File: src/rtl/uart_pkg.sv
// Shared types and constants for the UART receive buffer.
// UART_RX_FIFO_KEEP_ERR_EN widens each entry with the parity/stop error tags.
package uart_pkg;

    localparam int UART_DATA_W   = 8;
    localparam int DEFAULT_DEPTH = 16;

`ifdef UART_RX_FIFO_KEEP_ERR_EN
    localparam int ENTRY_W = UART_DATA_W + 2;

    typedef struct packed {
        logic [UART_DATA_W-1:0] data;
        logic                   perr;
        logic                   serr;
    } entry_t;
`else
    localparam int ENTRY_W = UART_DATA_W;

    typedef struct packed {
        logic [UART_DATA_W-1:0] data;
    } entry_t;
`endif

endpackage

File: src/rtl/uart_fifo_mem.sv
// Register-array storage for the receive FIFO: one synchronous write port,
// one asynchronous read port.
module uart_fifo_mem
    import uart_pkg::*;
#(
    parameter  int DEPTH = DEFAULT_DEPTH,
    localparam int AW    = $clog2(DEPTH)
) (
    input  logic          clk,
    input  logic          we,
    input  logic [AW-1:0] waddr,
    input  entry_t        wdata,
    input  logic [AW-1:0] raddr,
    output entry_t        rdata
);

    entry_t mem [DEPTH];

    // NOTE: the array is deliberately left out of reset; validity is tracked by
    // the pointers and count, so resetting storage would only cost flops and fanout.
    always_ff @(posedge clk) begin
        if (we) begin
            mem[waddr] <= wdata;
        end
    end

    assign rdata = mem[raddr];

endmodule

File: src/rtl/uart_rx_fifo.sv
// Receive buffer behind the UART receiver: frame-edge detection, circular FIFO
// control and FWFT read port. Optional macro: UART_RX_FIFO_KEEP_ERR_EN.
module uart_rx_fifo
    import uart_pkg::*;
#(
    parameter  int DEPTH = DEFAULT_DEPTH,
    localparam int AW    = $clog2(DEPTH)
) (
    input  logic                   clk,
    input  logic                   rst,
    input  logic [UART_DATA_W-1:0] rxdata,
    input  logic                   valid_rx,
    input  logic                   parity_error,
    input  logic                   stop_error,
    input  logic                   rd_ready,
    input  logic                   clr_overrun,
    output logic                   rd_valid,
    output logic [UART_DATA_W-1:0] rd_data,
    output logic                   rd_perr,
    output logic                   rd_serr,
    output logic [AW:0]            count,
    output logic                   empty,
    output logic                   full,
    output logic                   overrun
);

    localparam logic [AW:0]   CNT_ONE  = (AW+1)'(1);
    localparam logic [AW:0]   CNT_FULL = (AW+1)'(DEPTH);
    localparam logic [AW-1:0] PTR_ONE  = AW'(1);

    logic          evt;
    logic          evt_q;
    logic          push_req;
    logic          pop;
    logic          wr_en;
    logic          drop;
    logic [AW-1:0] wr_ptr;
    logic [AW-1:0] rd_ptr;
    entry_t        wr_entry;
    entry_t        head;

    assign evt = valid_rx | parity_error | stop_error;

`ifdef UART_RX_FIFO_KEEP_ERR_EN
    assign push_req = evt & ~evt_q;
`else
    // Without error tagging, only frames flagged good are worth storing.
    assign push_req = evt & ~evt_q & valid_rx;
`endif

    assign empty    = (count == '0);
    assign full     = (count == CNT_FULL);
    assign rd_valid = ~empty;
    assign pop      = rd_valid & rd_ready;
    assign wr_en    = push_req & (~full | pop);
    assign drop     = push_req & full & ~pop;

    always_comb begin
        wr_entry      = '0;
        wr_entry.data = rxdata;
`ifdef UART_RX_FIFO_KEEP_ERR_EN
        wr_entry.perr = parity_error;
        wr_entry.serr = stop_error;
`endif
    end

    uart_fifo_mem #(.DEPTH(DEPTH)) u_mem (
        .clk   (clk),
        .we    (wr_en),
        .waddr (wr_ptr),
        .wdata (wr_entry),
        .raddr (rd_ptr),
        .rdata (head)
    );

    // NOTE: every register here uses <= so all state updates see pre-edge values;
    // blocking assignments would make the result depend on statement order.
    always_ff @(posedge clk or negedge rst) begin
        if (!rst) begin
            evt_q   <= 1'b1;  // a level already high at reset release must not count as a frame
            wr_ptr  <= '0;
            rd_ptr  <= '0;
            count   <= '0;
            overrun <= 1'b0;
        end else begin
            evt_q <= evt;
            if (wr_en) begin
                wr_ptr <= wr_ptr + PTR_ONE;
            end
            if (pop) begin
                rd_ptr <= rd_ptr + PTR_ONE;
            end
            unique case ({wr_en, pop})
                2'b10:   count <= count + CNT_ONE;
                2'b01:   count <= count - CNT_ONE;
                default: count <= count;
            endcase
            if (drop) begin
                overrun <= 1'b1;
            end else if (clr_overrun) begin
                overrun <= 1'b0;
            end
        end
    end

    // NOTE: each output below is given a value on every path through the block,
    // so no latch is inferred.
    always_comb begin
        rd_data = '0;
        rd_perr = 1'b0;
        rd_serr = 1'b0;
        if (!empty) begin
            rd_data = head.data;
`ifdef UART_RX_FIFO_KEEP_ERR_EN
            rd_perr = head.perr;
            rd_serr = head.serr;
`endif
        end
    end

endmodule

File: config.mk
export PLATFORM = ihp-sg13g2
export DESIGN_NAME = uart_rx_fifo
export DESIGN_NICKNAME = d
export VERILOG_FILES = /design/src/rtl/uart_pkg.sv /design/src/rtl/uart_fifo_mem.sv /design/src/rtl/uart_rx_fifo.sv
export SDC_FILE = /design/constraint.sdc
export NUM_CORES = 1
export LEC_CHECK = 0
export BUFFER_PORTS_ARGS = -buffer_cell sg13g2_buf_1
export CORE_MARGIN = 25
export CORE_UTILIZATION = 65
export DETAILED_ROUTE_END_ITERATION = 16
export GPL_ROUTABILITY_DRIVEN = 0
export PLACE_DENSITY = 0.95
export SLEW_MARGIN = 40
export SYNTH_ARGS = -nofsm -noshare
export SYNTH_HDL_FRONTEND = slang
export SYNTH_HIERARCHICAL = 1
export SYNTH_SLANG_ARGS = --single-unit
File: constraint.sdc
create_clock -name clk -period 2.7 [get_ports clk]
set_input_delay 0.135 -clock clk [delete_from_list [all_inputs] [get_ports clk]]
set_output_delay 0.135 -clock clk [all_outputs]
set_load 0.02 [all_outputs]
# After elaboration in Yosys (flattened, before gate mapping)

Memories as Yosys holds them, arrays and structs flattened.
Index checks and enable logic that the tools add are counted.

Input bits: 15
Word-level logic and storage cells: 35
Bits in writable memories: 128
Flip-flop bits (word level): 15
Output and inout port bits: 19
Memories: 1

Memory list:

| memory    | words | width | read ports | clocked after memory_dff | wr ports | RTL line            | text |
|---|---|---|---|---|---|---|---|
| u_mem.mem | 16    | 8     | 1          | 0                        | 1        | uart_fifo_mem.sv:17 | `entry_t mem [DEPTH];` |

Reductions and logical operators: 3
Add/sub/neg operators: 4
Equality and inequality tests: 3
Multiplexer cells: 6
Bitwise logic cells: 13

Operator list:

| cell                                                                   | count |
|---|---|
| 5-bit one-hot mux with 2 select lines                                  | 1 |
| 4-bit by 1-bit adder with 4-bit output (second input constant)         | 2 |
| 8-bit 2-to-1 mux                                                       | 1 |
| 1-bit bitwise AND                                                      | 6 |
| 5-bit by 1-bit adder with 5-bit output (second input constant)         | 1 |
| 5-bit equality test (second input constant)                            | 1 |
| 5-bit logical NOT                                                      | 1 |
| 5-bit by 1-bit subtractor with 5-bit output (second input constant)    | 1 |
| 1-bit 2-to-1 mux                                                       | 4 |
| 1-bit NOT                                                              | 4 |
| 2-bit nonzero test                                                     | 2 |
| 1-bit bitwise OR                                                       | 3 |
| 2-bit by 1-bit equality test with 1-bit output (second input constant) | 1 |
| 2-bit equality test (second input constant)                            | 1 |

# Depth between registers and ports, before layout

Gate-level depths: netlist of the first run.

Depth after elaboration: 7
Gate-level depth with buffers: 7
Depth with buffers taken out: 5

# Hierarchy

Netlist of the first run, hierarchy kept.

By module, submodules not included:

| module        | area an instance (µm²) | times used | seq. area each (µm²) | cells an instance |
|---|---|---|---|---|
| uart_fifo_mem | 10922.1                | 1          | 6270.6               | 386 |
| uart_rx_fifo  | 1489.5                 | 1          | 734.8                | 86 |

# Least setup slack after synthesis of the first run

Ideal clock, no wire load.

Kind: reg2reg
From: register count[3]
To: memory u_mem/mem[10][0] (netlist bit)
Cell stages (with the launch flop): 7
Setup time: 0.123 ns
Data required time: 2.577 ns
Buffers on the path: 1
Path slack: 1.487 ns
Arrival: 1.090 ns
Clock period less this slack: 1.213 ns
Cells stage by stage: dfrbpq_1 nor4_2 a21oi_2 nand3b_1 nor2_1 buf_8 mux2_2

Word-level cells in the longest chain between the ends: 7
Elaborated cells on any way between the ends: 9
Classes of those cells: 1 x eq/ne; 2 x mux; 5 x bitwise; 1 x reduce/logical

Ends and longest elaborated chain:

| what                                     | RTL line            | text |
|---|---|---|
| start: declaration                       | uart_rx_fifo.sv:21  | `output logic [AW:0] count,` |
| start signal: assignment                 | uart_rx_fifo.sv:94  | `2'b10: count <= count + CNT_ONE;` |
| start signal: assignment                 | uart_rx_fifo.sv:95  | `2'b01: count <= count - CNT_ONE;` |
| start signal: assignment                 | uart_rx_fifo.sv:96  | `default: count <= count;` |
| 5-bit logical NOT                        | uart_rx_fifo.sv:51  | `assign empty = (count == '0);` |
| 1-bit NOT                                | uart_rx_fifo.sv:53  | `assign rd_valid = ~empty;` |
| 1-bit bitwise AND                        | uart_rx_fifo.sv:54  | `assign pop = rd_valid & rd_ready;` |
| 1-bit bitwise OR *                       | uart_rx_fifo.sv:55  | `assign wr_en = push_req & (~full \| pop);` |
| 1-bit bitwise AND *                      | uart_rx_fifo.sv:55  |  |
| net wr_en                                | uart_rx_fifo.sv:35  | `logic wr_en;` |
| 1-bit 2-to-1 mux *                       | uart_fifo_mem.sv:22 | `if (we) begin` |
| 1-bit 2-to-1 mux (not written as such) * | uart_fifo_mem.sv:23 | `mem[waddr] <= wdata;` |
| end: declaration                         | uart_fifo_mem.sv:17 |  |

Mark *: on every way through the listed nets, which the timed path passes. The rest lies on a longest branch.

==> impl_metrics.toml, run 1 <==
[run_status]
outcome = "complete, but fails checks"
failed_checks = "fanout limit"

[setup_path]
cp-end-kind = "output pin"
max_stage_delay_ns = 0.41
cp_max_fo = 8
crit_type = "flip-flop to output pin"
slowest_stage = "dfrbpq_1"
worst-path-buf-inv = 3
worst_r2r_path_depth = 5
cpMostUsedCell = "buf_1"
cp.depth = 7
critPathTopFamily = "buffers and inverters"
crit_arrival_ns = 2.00
path_cells = "buf_1, buf_1, mux4_1, a22oi_1, nand2_1, and2_1, buf_1"
start_kind = "flip-flop"
required_ns = 2.57

[place]
io_buffers = 31
post-place-ws_ns = 0.762
post-dp-hpwl_mm = 14.9

[sta]
fin_tns_setup_ns = 0
setup_viol = 0
relSlewSlack_pct = 67.5
fmax_mhz = 468
grt_setup_unrepaired = "no"
post-route-period-util_pct = 79.2
finalCriticalPeriod_ns = 2.14
slew_violations = 0
tightest_slew_ns = 0.815
fin_ws_ns = 0.562
clock_skew_ns = 0.00813
final-hold-violation-count = 0
drv_fanout = 1

[layout]
diodes = 0
synthToLayoutAreaGrowth_pct = 15.0
final_nets = 691
drive_gt1_share_pct = 9.43

[logic_synthesis]
syn_area_sq_mm = 0.0124
synthSimpleGateAreaFrac_pct = 5.85
synth_top_cell_by_area = "dfrbpq_1"
yosysSeqAreaShare_pct = 56.4
synth_commonest_cells = "dfrbpq_1 (143), mux2_1 (121), mux4_1 (32)"
synth_xor_area_share_pct = 1.29
synthMuxAreaShare_pct = 28.8
synth_most_common_cell = "dfrbpq_1"
ys_warn_count = 4
ys_seq_elements = 143
synth_comb_area_leader = "multiplexers"
synth_compound_area_share_pct = 1.94
synth_area_per_cell_sq_um = 26.3
yosys.area.top_type_share_pct = 56.4
synthFlopType = "dfrbpq_1"
netlist-cell-type-count = 35
syn_inst = 472
synth_area_leaders = "dfrbpq_1 (56%), mux2_1 (18%), mux4_1 (9.8%)"

[run]
drv_cap = 0

[die]
ios = 34
initial_core_util_pct = 66.4
coreArea_sq_mm = 0.0187
tap_cells = 0
dieArea_sq_mm = 0.0354
die_w_um = 188
die_h_um = 188
rows = 36

[grt]
grt_pass1_vias = 4727
grt_max_degree = 17
grt_pass1_wl_mm = 33.6
grt_use_total_pct = 8.19
gr-total-overflow = 0
antenna_found_initial = 0

[clocking]
cts_buffers = 49
cts_root_buf = "buf_4"
h-tree-depth = 5
cts_tree = "built"
clock_latency_ns = 0.43
path_clk_slew_ns = 0.04
ctsResizeCount = 0
clock-sinks = 143
cts_buffer_depth = 3

[power_and_ir_drop]
powerDensity_mw_per_mm2 = 464
vdd_ir_drop_max_mv = 5.22
leakage_nw = 382

[detailed_routing]
vias = 4314
ant_nets = 0
first_pass_iters = 4
wl_mm = 21.2
wl_metal2_mm = 11.6
drcViolationCount = 0
drtIter0Drc = 247
wl_metal3_mm = 8.72
via_per_inst = 6.26
wire_per_inst_um = 30.8
metal4_length_um = 802

[min_path]
worstHoldPathType = "primary input to async pin"
## kinds of logic after synthesis
kind of cell,Yosys count
mux,161
simple gates,77
xor+xnor,11
buf+inv,56
other cells,2
flops,143
compound gates,22
## what timing repair did
action,4_1_cts,5_1_grt
hold buffers,11,0
setup buffers,0,0
endpoints found under the hold margin,21,0
## power breakdown
group	switching, mW	internal [mW]	total [mW]
Sequential	0.226	3.45	3.68
Clock	0.593	0.896	1.49
Combinational	0.592	0.864	1.46
## cells in the final DEF (no fill, tap or decap), types with 2 or more instances in the layout
| cell | Yosys | final |
|---|---|---|
| a22oi_1 | 18 | 18 |
| and2_1 | 10 | 10 |
| buf_1 | 21 | 64 |
| buf_4 | 9 | 33 |
| buf_8 | 13 | 16 |
| dfrbpq_1 | 143 | 143 |
| dlygate4sd3_1 | 0 | 11 |
| inv_1 | 5 | 20 |
| mux2_1 | 121 | 121 |
| mux2_2 | 8 | 8 |
| mux4_1 | 32 | 32 |
| nand2_1 | 13 | 13 |
| nand2b_1 | 4 | 4 |
| nand3_1 | 5 | 5 |
| nand3b_1 | 4 | 4 |
| nand4_1 | 6 | 6 |
| nor2_1 | 16 | 16 |
| nor2b_1 | 3 | 3 |
| nor3_1 | 5 | 5 |
| nor3_2 | 3 | 3 |
| nor4_1 | 2 | 2 |
| o21ai_1 | 2 | 2 |
| tiehi | 1 | 128 |
| tielo | 1 | 2 |
| xnor2_1 | 9 | 9 |
| xor2_1 | 2 | 2 |
## flip-flops by register name (all words and copies together) (netlist names)
signal	cells
evt_q	1
rd_ptr	4
wr_ptr	4
overrun	1
count	5
u_mem/mem	128
## worst register-to-register path, stage delays in order (launching register included)
cell      delay [ns]
dfrbpq_1        0.22
nand2_1         0.20
a21oi_2         0.22
nand2b_1        0.20
nor3_1          0.68
mux2_1          0.31
## worst paths after layout
kind | slack, ns | from | to
worst min register to register | 0.32 | u_mem/mem[1][1]$_DFFE_PP_ | u_mem/mem[1][1]$_DFFE_PP_
max in group asynchronous | 2.34 | rst | count[4]$_DFFE_PN0P_
min in group clk | 0.09 | rxdata[5] | u_mem/mem[12][5]$_DFFE_PP_
worst max register to register | 0.75 | evt_q$_DFF_PN1_ | u_mem/mem[12][2]$_DFFE_PP_
worst max-delay path | 0.56 | rd_ptr[2]$_DFFE_PN0P_ | rd_data[1]
worst min-delay path | 0.06 | rst | evt_q$_DFF_PN1_
## layout make-up
| class | instances | area [sq um] |
|---|---|---|
| Sequential cell | 143 | 7010 |
| Multi-Input combinational cell | 271 | 4700 |
| Fill cell | 644 | 4410 |
| Tie cell | 130 | 943 |
| Clock buffer | 49 | 856 |
| Timing Repair Buffer | 75 | 644 |
| Clock inverter | 15 | 81.6 |
| Inverter | 6 | 38.1 |
## layer usage
metal / GRT usage, % / up-vias / part of all wire [%]
Metal5: 0 / - / 0.29
Metal4: 0.0743 / 4 / 3.8
Metal3: 12.2 / 127 / 41
Metal2: 21.5 / 2038 / 55
Metal1: - / 2145 / -
## per-stage QoR
| stage | instances | utilization (%) | total power [mW] | hold WS [ns] | instance area, sq um |
|---|---|---|---|---|---|
| after floorplan | 600 | - | 4.87 | 0.190 | 13300 |
| after global placement | 614 | 70.4 | 5.06 | 0.252 | 13200 |
| after detailed placement | 614 | 70.4 | 5.13 | 0.253 | 13200 |
| after CTS | 689 | 76.4 | 6.63 | 0.0534 | 14300 |
| after global routing | 689 | 76.4 | 6.87 | 0.0334 | 14300 |
| final | 689 | 76.4 | 6.63 | 0.0616 | 14300 |
No activity file was read; power rests on OpenSTA's default activity.
==> inputs of run 2 (changes only) <==
--- a/config.mk
+++ b/config.mk
@@ -5,12 +5,13 @@
 export SDC_FILE = /design/constraint.sdc
 export NUM_CORES = 1
 export LEC_CHECK = 0
+export ABC_AREA = 1
 export BUFFER_PORTS_ARGS = -buffer_cell sg13g2_buf_1
 export CORE_MARGIN = 25
-export CORE_UTILIZATION = 65
+export CORE_UTILIZATION = 61
 export DETAILED_ROUTE_END_ITERATION = 16
 export GPL_ROUTABILITY_DRIVEN = 0
-export PLACE_DENSITY = 0.95
+export PLACE_DENSITY = 0.91
 export SLEW_MARGIN = 40
 export SYNTH_ARGS = -nofsm -noshare
 export SYNTH_HDL_FRONTEND = slang
==> constraint.sdc (replaced) <==
create_clock -name clk -period 2.15 [get_ports clk]
set_input_delay 0.1075 -clock clk [delete_from_list [all_inputs] [get_ports clk]]
set_output_delay 0.1075 -clock clk [all_outputs]
set_load 0.02 [all_outputs]
==> run 2 against run 1 <==
  * The run still ends with fanout limit unresolved
  * Highest routed layer unchanged
  * Clock power is 120% higher
  * Critical endpoint is now rd_data[3]
  * Largest cell class unchanged
  * Largest power group unchanged
  * First-iteration DRC count is 100% higher
  * Worst hold slack worse by 0.019 ns
  * Setup slack worse by 0.43 ns
  * Die area is 9.8% higher
==> impl_metrics.toml, run 2 <==
[power_and_ir_drop]
powerDensity_mw_per_mm2 = 646
leakage_nw = 424
vdd_ir_drop_max_mv = 11.1

[detailed_routing]
first_pass_iters = 5
ant_nets = 0
metal4_length_mm = 2.11
via_per_inst = 5.92
drtIter0Drc = 496
wl_metal3_mm = 12.0
wl_mm = 28.5
vias = 6742
wire_per_inst_um = 25.0
drcViolationCount = 0
wl_metal2_mm = 14.3

[logic_synthesis]
syn_area_sq_mm = 0.0132
synth_most_common_cell = "nand2_1"
ys_seq_elements = 143
synthFlopType = "dfrbpq_1"
yosysSeqAreaShare_pct = 53.0
synth_commonest_cells = "nand2_1 (221), dfrbpq_1 (143), o21ai_1 (127)"
synth_area_leaders = "dfrbpq_1 (53%), nand2_1 (12%), o21ai_1 (8.7%)"
netlist-cell-type-count = 26
syn_inst = 878
synth_area_per_cell_sq_um = 15.0
ys_warn_count = 4
synth_top_cell_by_area = "dfrbpq_1"
yosys.area.top_type_share_pct = 53.0

[setup_path]
crit_arrival_ns = 1.91
start_kind = "flip-flop"
max_stage_delay_ns = 0.33
crit_type = "flip-flop to output pin"
cp-end-kind = "output pin"
slowest_stage = "dfrbpq_1"
critPathTopFamily = "buffers and inverters"
required_ns = 2.04
worst-path-buf-inv = 4
cp_max_fo = 8
r2r_slack_ns = 0.38
path_cells = "inv_2, buf_1, buf_1, a21oi_1, nand2_1, nand3_1, nand3_1, nand2_1, nor2b_1, buf_1"
cpMostUsedCell = "buf_1"

[die]
rows = 38
initial_core_util_pct = 62.8
ios = 34
die_h_um = 197
die_w_um = 197
tap_cells = 0
dieArea_sq_mm = 0.0389
coreArea_sq_mm = 0.0210

[sta]
setup_viol = 0
slew_violations = 0
grt_setup_unrepaired = "no"
fmax_mhz = 495
final-hold-violation-count = 0
drv_fanout = 1
post-route-period-util_pct = 93.9
tightest_slew_ns = 0.290
fin_tns_setup_ns = 0
finalCriticalPeriod_ns = 2.02
relSlewSlack_pct = 88.4
clock_skew_ns = 0.00768

[run_status]
failed_checks = "fanout limit"
outcome = "complete, but fails checks"

[clocking]
cts_root_buf = "buf_8"
cts_tree = "built"
cts_buffer_depth = 3
cts_setup_buffers = 0
h-tree-depth = 5
path_clk_slew_ns = 0.03
cts_buffers = 49
clock_latency_ns = 0.37
clock-sinks = 143

[run]
drv_cap = 0

[grt]
grt_max_degree = 17
grt_pass1_wl_mm = 44.2
antenna_found_initial = 0
grt_pass1_vias = 6487
grt_use_total_pct = 9.90
gr-total-overflow = 0

[layout]
top_regs = "u_mem/mem (128), count (5)"
synthToLayoutAreaGrowth_pct = 22.0
final_common_cell = "nand2_1"
drive_gt1_share_pct = 7.37
largest_reg_flops = 128
largest-register = "u_mem/mem"
final_util_pct = 76.6
diodes = 0
final_cell_mix = "nand2_1 (221), dfrbpq_1 (143), tiehi (128)"
final_nets = 1141

[min_path]
worstHoldPathType = "primary input to async pin"

[place]
io_buffers = 31
post-dp-hpwl_mm = 19.0
## run 2: changes by cell type after synthesis, moves of 13 or more
cell      previous run  this run
nand2_1             13       221
o21ai_1              2       127
mux2_1             121         0
nand3_1              5        91
inv_1                5        75
nand2b_1             4        55
mux4_1              32         0
a21oi_1              0        23
a22oi_1             18         0
nand2_2              0        16
nor2_1              16        29
## run 2: worst reg2reg max path, stage by stage, from the launching register on
cell and delay, ns:
dfrbpq_1 0.23, nor2_2 0.06, nand2_1 0.06, nor2_1 0.06, nand2b_1 0.07, nand2_1 0.14, inv_1 0.16, inv_4 0.05
nor3_2 0.22, nand2_2 0.14, buf_1 0.15, buf_1 0.16, o21ai_1 0.13
## run 2: final timing paths
kind / end / start / cells past startpoint
setup reg to reg: u_mem/mem[2][4]$_DFFE_PP_ / count[0]$_DFFE_PN0P_ / 12
min in group clk: wr_ptr[0]$_DFFE_PN0P_ / valid_rx / 5
max in group asynchronous: rd_ptr[1]$_DFFE_PN0P_ / rst / 2
setup / recovery: rd_data[3] / rd_ptr[0]$_DFFE_PN0P_ / 10
hold / removal: overrun$_DFFE_PN0P_ / rst / 1
hold reg to reg: u_mem/mem[0][0]$_DFFE_PP_ / u_mem/mem[0][0]$_DFFE_PP_ / 2
## run 2: metal layers
| metal | vias to the layer above | GRT usage, % | share of wire (%) |
|---|---|---|---|
| Metal1 | 3309 | - | - |
| Metal2 | 3073 | 25.2 | 50 |
| Metal3 | 350 | 14.9 | 42 |
| Metal4 | 10 | 0.648 | 7.4 |
| Metal5 | - | 0 | 0.063 |
## run 2: logic make-up (layout without fill, tap and decap cells)
logic type             count (synthesis)  count (layout)  synth area share [%]
buffers and inverters                132             265                  8.05
AO/OA/AOI/OAI                        153             153                  10.6
AND/OR/NAND/NOR                      440             440                  27.3
XOR/XNOR                               8               8                 0.879
other                                  2             130                 0.110
flip-flops                           143             143                  53.0
## run 2: power by group
part | internal (mW) | switching [mW]
combinational | 0.905 | 1.65
sequential | 4.36 | 0.271
clock | 2.22 | 0.989
total | 7.49 | 2.91
## run 2: metrics by stage
step	total power, mW	hold slack (ns)	instance area (sq um)	cells	worst slack [ns]
2_1_floorplan	6.34	0.162	14100	1006	0.742
3_3_place_gp	6.95	0.225	14300	1062	0.619
3_5_place_dp	7.03	0.229	14300	1062	0.541
4_1_cts	10.3	0.00455	16100	1139	0.130
5_1_grt	10.8	0.0303	16100	1139	0.00851
6_report	10.4	0.0426	16100	1139	0.131
## run 2: what timing repair did
item | 4_1_cts | 5_1_grt
gates resized for setup | 0 | 1
hold endpoints to repair | 17 | 0
hold buffers | 13 | 0
endpoints found under the setup margin | 0 | 1
## run 2: final cells by class
| type | count | area (sq um) |
|---|---|---|
| clock buffers | 49 | 1500 |
| tie cells | 130 | 943 |
| inverters | 79 | 445 |
| clock inverters | 15 | 81.6 |
| flip-flops and latches | 143 | 7010 |
| multi-input cells | 601 | 5130 |
| repair buffers | 122 | 1010 |
| fillers | 841 | 4920 |
==> inputs of run 3 (changes only) <==
--- a/config.mk
+++ b/config.mk
@@ -8,10 +8,10 @@
 export ABC_AREA = 1
 export BUFFER_PORTS_ARGS = -buffer_cell sg13g2_buf_1
 export CORE_MARGIN = 25
-export CORE_UTILIZATION = 61
+export CORE_UTILIZATION = 55
 export DETAILED_ROUTE_END_ITERATION = 16
 export GPL_ROUTABILITY_DRIVEN = 0
-export PLACE_DENSITY = 0.91
+export PLACE_DENSITY = 0.87
 export SLEW_MARGIN = 40
 export SYNTH_ARGS = -nofsm -noshare
 export SYNTH_HDL_FRONTEND = slang
==> constraint.sdc (replaced) <==
create_clock -name clk -period 1.67 [get_ports clk]
set_input_delay 0.0835 -clock clk [delete_from_list [all_inputs] [get_ports clk]]
set_output_delay 0.0835 -clock clk [all_outputs]
set_load 0.02 [all_outputs]
==> run 3 against run 2 <==
  * The flow still finishes with violations (fanout limit)
  * Setup slack got worse by 0.12 ns
  * Combinational power is 49% higher
  * Sequential share of layout area down 1.3 points
  * Largest power group unchanged
==> impl_metrics.toml, run 3 (synthesis gave the netlist of run 2 again) <==
[detailed_routing]
ant_nets = 0
first_pass_iters = 5
wire_per_inst_um = 24.5
wl_mm = 28.3
vias = 6663
drtIter0Drc = 488
drcViolationCount = 0
via_per_inst = 5.78

[grt]
grt_pass1_wl_mm = 43.0
grt_pass1_vias = 6487
grt_use_total_pct = 8.83
gr-total-overflow = 0
antenna_found_initial = 0
grt_max_degree = 17

[layout]
top_regs = "u_mem/mem (128), count (5)"
final_nets = 1155
diodes = 0
final_area_sq_mm = 0.0166
final_cell_mix = "nand2_1 (218), dfrbpq_1 (141), tiehi (128)"
final_util_pct = 71.3
synthToLayoutAreaGrowth_pct = 25.8
largest_reg_flops = 128
final_common_cell = "nand2_1"
largest-register = "u_mem/mem"
drive_gt1_share_pct = 11.3
fillers = 958
fin_cells = 1153

[die]
tap_cells = 0
dieArea_sq_mm = 0.0420
die_w_um = 205
ios = 34
rows = 40
coreArea_sq_mm = 0.0233
initial_core_util_pct = 56.7
die_h_um = 205

[power_and_ir_drop]
leakage_nw = 552
fin_total_pwr_mw = 13.9
vdd_ir_drop_max_mv = 24.1
powerDensity_mw_per_mm2 = 835

[place]
place_area_sq_mm = 0.0144
post-dp-hpwl_mm = 19.4
io_buffers = 31
dp_cells = 1072
post-place-ws_ns = 0.0992

[clocking]
clock-sinks = 143
cts_buffers = 49
cts_tree = "built"
clock_latency_ns = 0.37
cts_root_buf = "buf_8"
cts_buffer_depth = 3
h-tree-depth = 5
path_clk_slew_ns = 0.03

[setup_path]
path_cells = "buf_8, inv_8, buf_16, buf_16, nand2b_1, nand3_1, nand3_1, nand3_1, nand2_1, nor2b_2, buf_8"
required_ns = 1.59
r2r_slack_ns = 0.08
crit_arrival_ns = 1.58
slowest_stage = "dfrbpq_2"
cp_max_fo = 7
cpMostUsedCell = "nand3_1"
cp-end-kind = "output pin"
worst_r2r_path_depth = 11
r2r-start = "count[0]$_DFFE_PN0P_"
crit_path_end = "rd_data[3]"
start_kind = "flip-flop"
crit_type = "flip-flop to output pin"
cp-startpoint = "rd_ptr[2]$_DFFE_PN0P_"
max_stage_delay_ns = 0.24
reg2reg_to = "u_mem/mem[8][3]$_DFFE_PP_"

[sta]
fmax_mhz = 603
relSlewSlack_pct = 88.0
slew_violations = 0
drv_fanout = 1
grt_setup_unrepaired = "yes"
finalCriticalPeriod_ns = 1.66
clock_skew_ns = 0.0105
post-route-period-util_pct = 99.3
final-hold-violation-count = 0
fin_ws_ns = 0.0114
setup_viol = 0
tightest_slew_ns = 0.300

[run]
drv_cap = 0

[min_path]
worstHoldPathType = "primary input to async pin"

[run_status]
failed_checks = "fanout limit"
outcome = "complete, but fails checks"
-- run 3: how the worst min path moves through the flow --
stage                from  slack (ns)                   end
2_1_floorplan  stop_error        0.14       evt_q$_DFF_PN1_
3_3_place_gp   stop_error        0.20       evt_q$_DFF_PN1_
3_5_place_dp   stop_error        0.20       evt_q$_DFF_PN1_
4_1_cts               rst        0.02  count[1]$_DFFE_PN0P_
5_1_grt               rst        0.01  count[1]$_DFFE_PN0P_
6_report              rst        0.02  count[2]$_DFFE_PN0P_
-- run 3: final cells by class --
class	count	area, sq um	share of cell area (%)
multi-input combinational	601	5140	30.9
sequential	143	7010	42.2
tie	130	943	5.68
timing repair buffer	136	1480	8.90
clock buffer	49	1500	9.05
inverter	79	461	2.77
clock inverter	15	81.6	0.491
-- run 3: where the power goes --
group	switching (mW)	internal, mW	total (mW)
combinational	2.18	1.64	3.82
clock	1.24	2.86	4.10
sequential	0.346	5.62	5.96
-- run 3: stage by stage --
step	hold slack (ns)	setup TNS, ns
floorplan	0.138	0
global placement	0.202	0
detailed placement	0.205	0
finish	0.0237	0
global route	0.0124	-0.383
CTS	0.0155	0
-- run 3: metal layers --
| layer | wire length [um] | GRT usage (%) | vias up |
|---|---|---|---|
| Metal5 | 0 | 0 | - |
| Metal3 | 11600 | 13.4 | 334 |
| Metal2 | 14400 | 22.3 | 2996 |
| Metal1 | - | - | 3333 |
| Metal4 | 2230 | 0.640 | 0 |
-- run 3: worst max-delay path: cells and delay by family, from the launching register on --
kind	cells	cell delay, ns
AND/OR/NAND/NOR	6	0.60
flip-flops	1	0.24
buffers and inverters	5	0.37
-- run 3: repair_timing --
action | in CTS | in global routing
pin swaps | 0 | 13
hold buffers | 12 | 0
setup buffers | 1 | 5
hold endpoints to repair | 16 | 0
resized for setup | 16 | 41
gates cloned | 0 | 0
endpoints found under the setup margin | 8 | 70
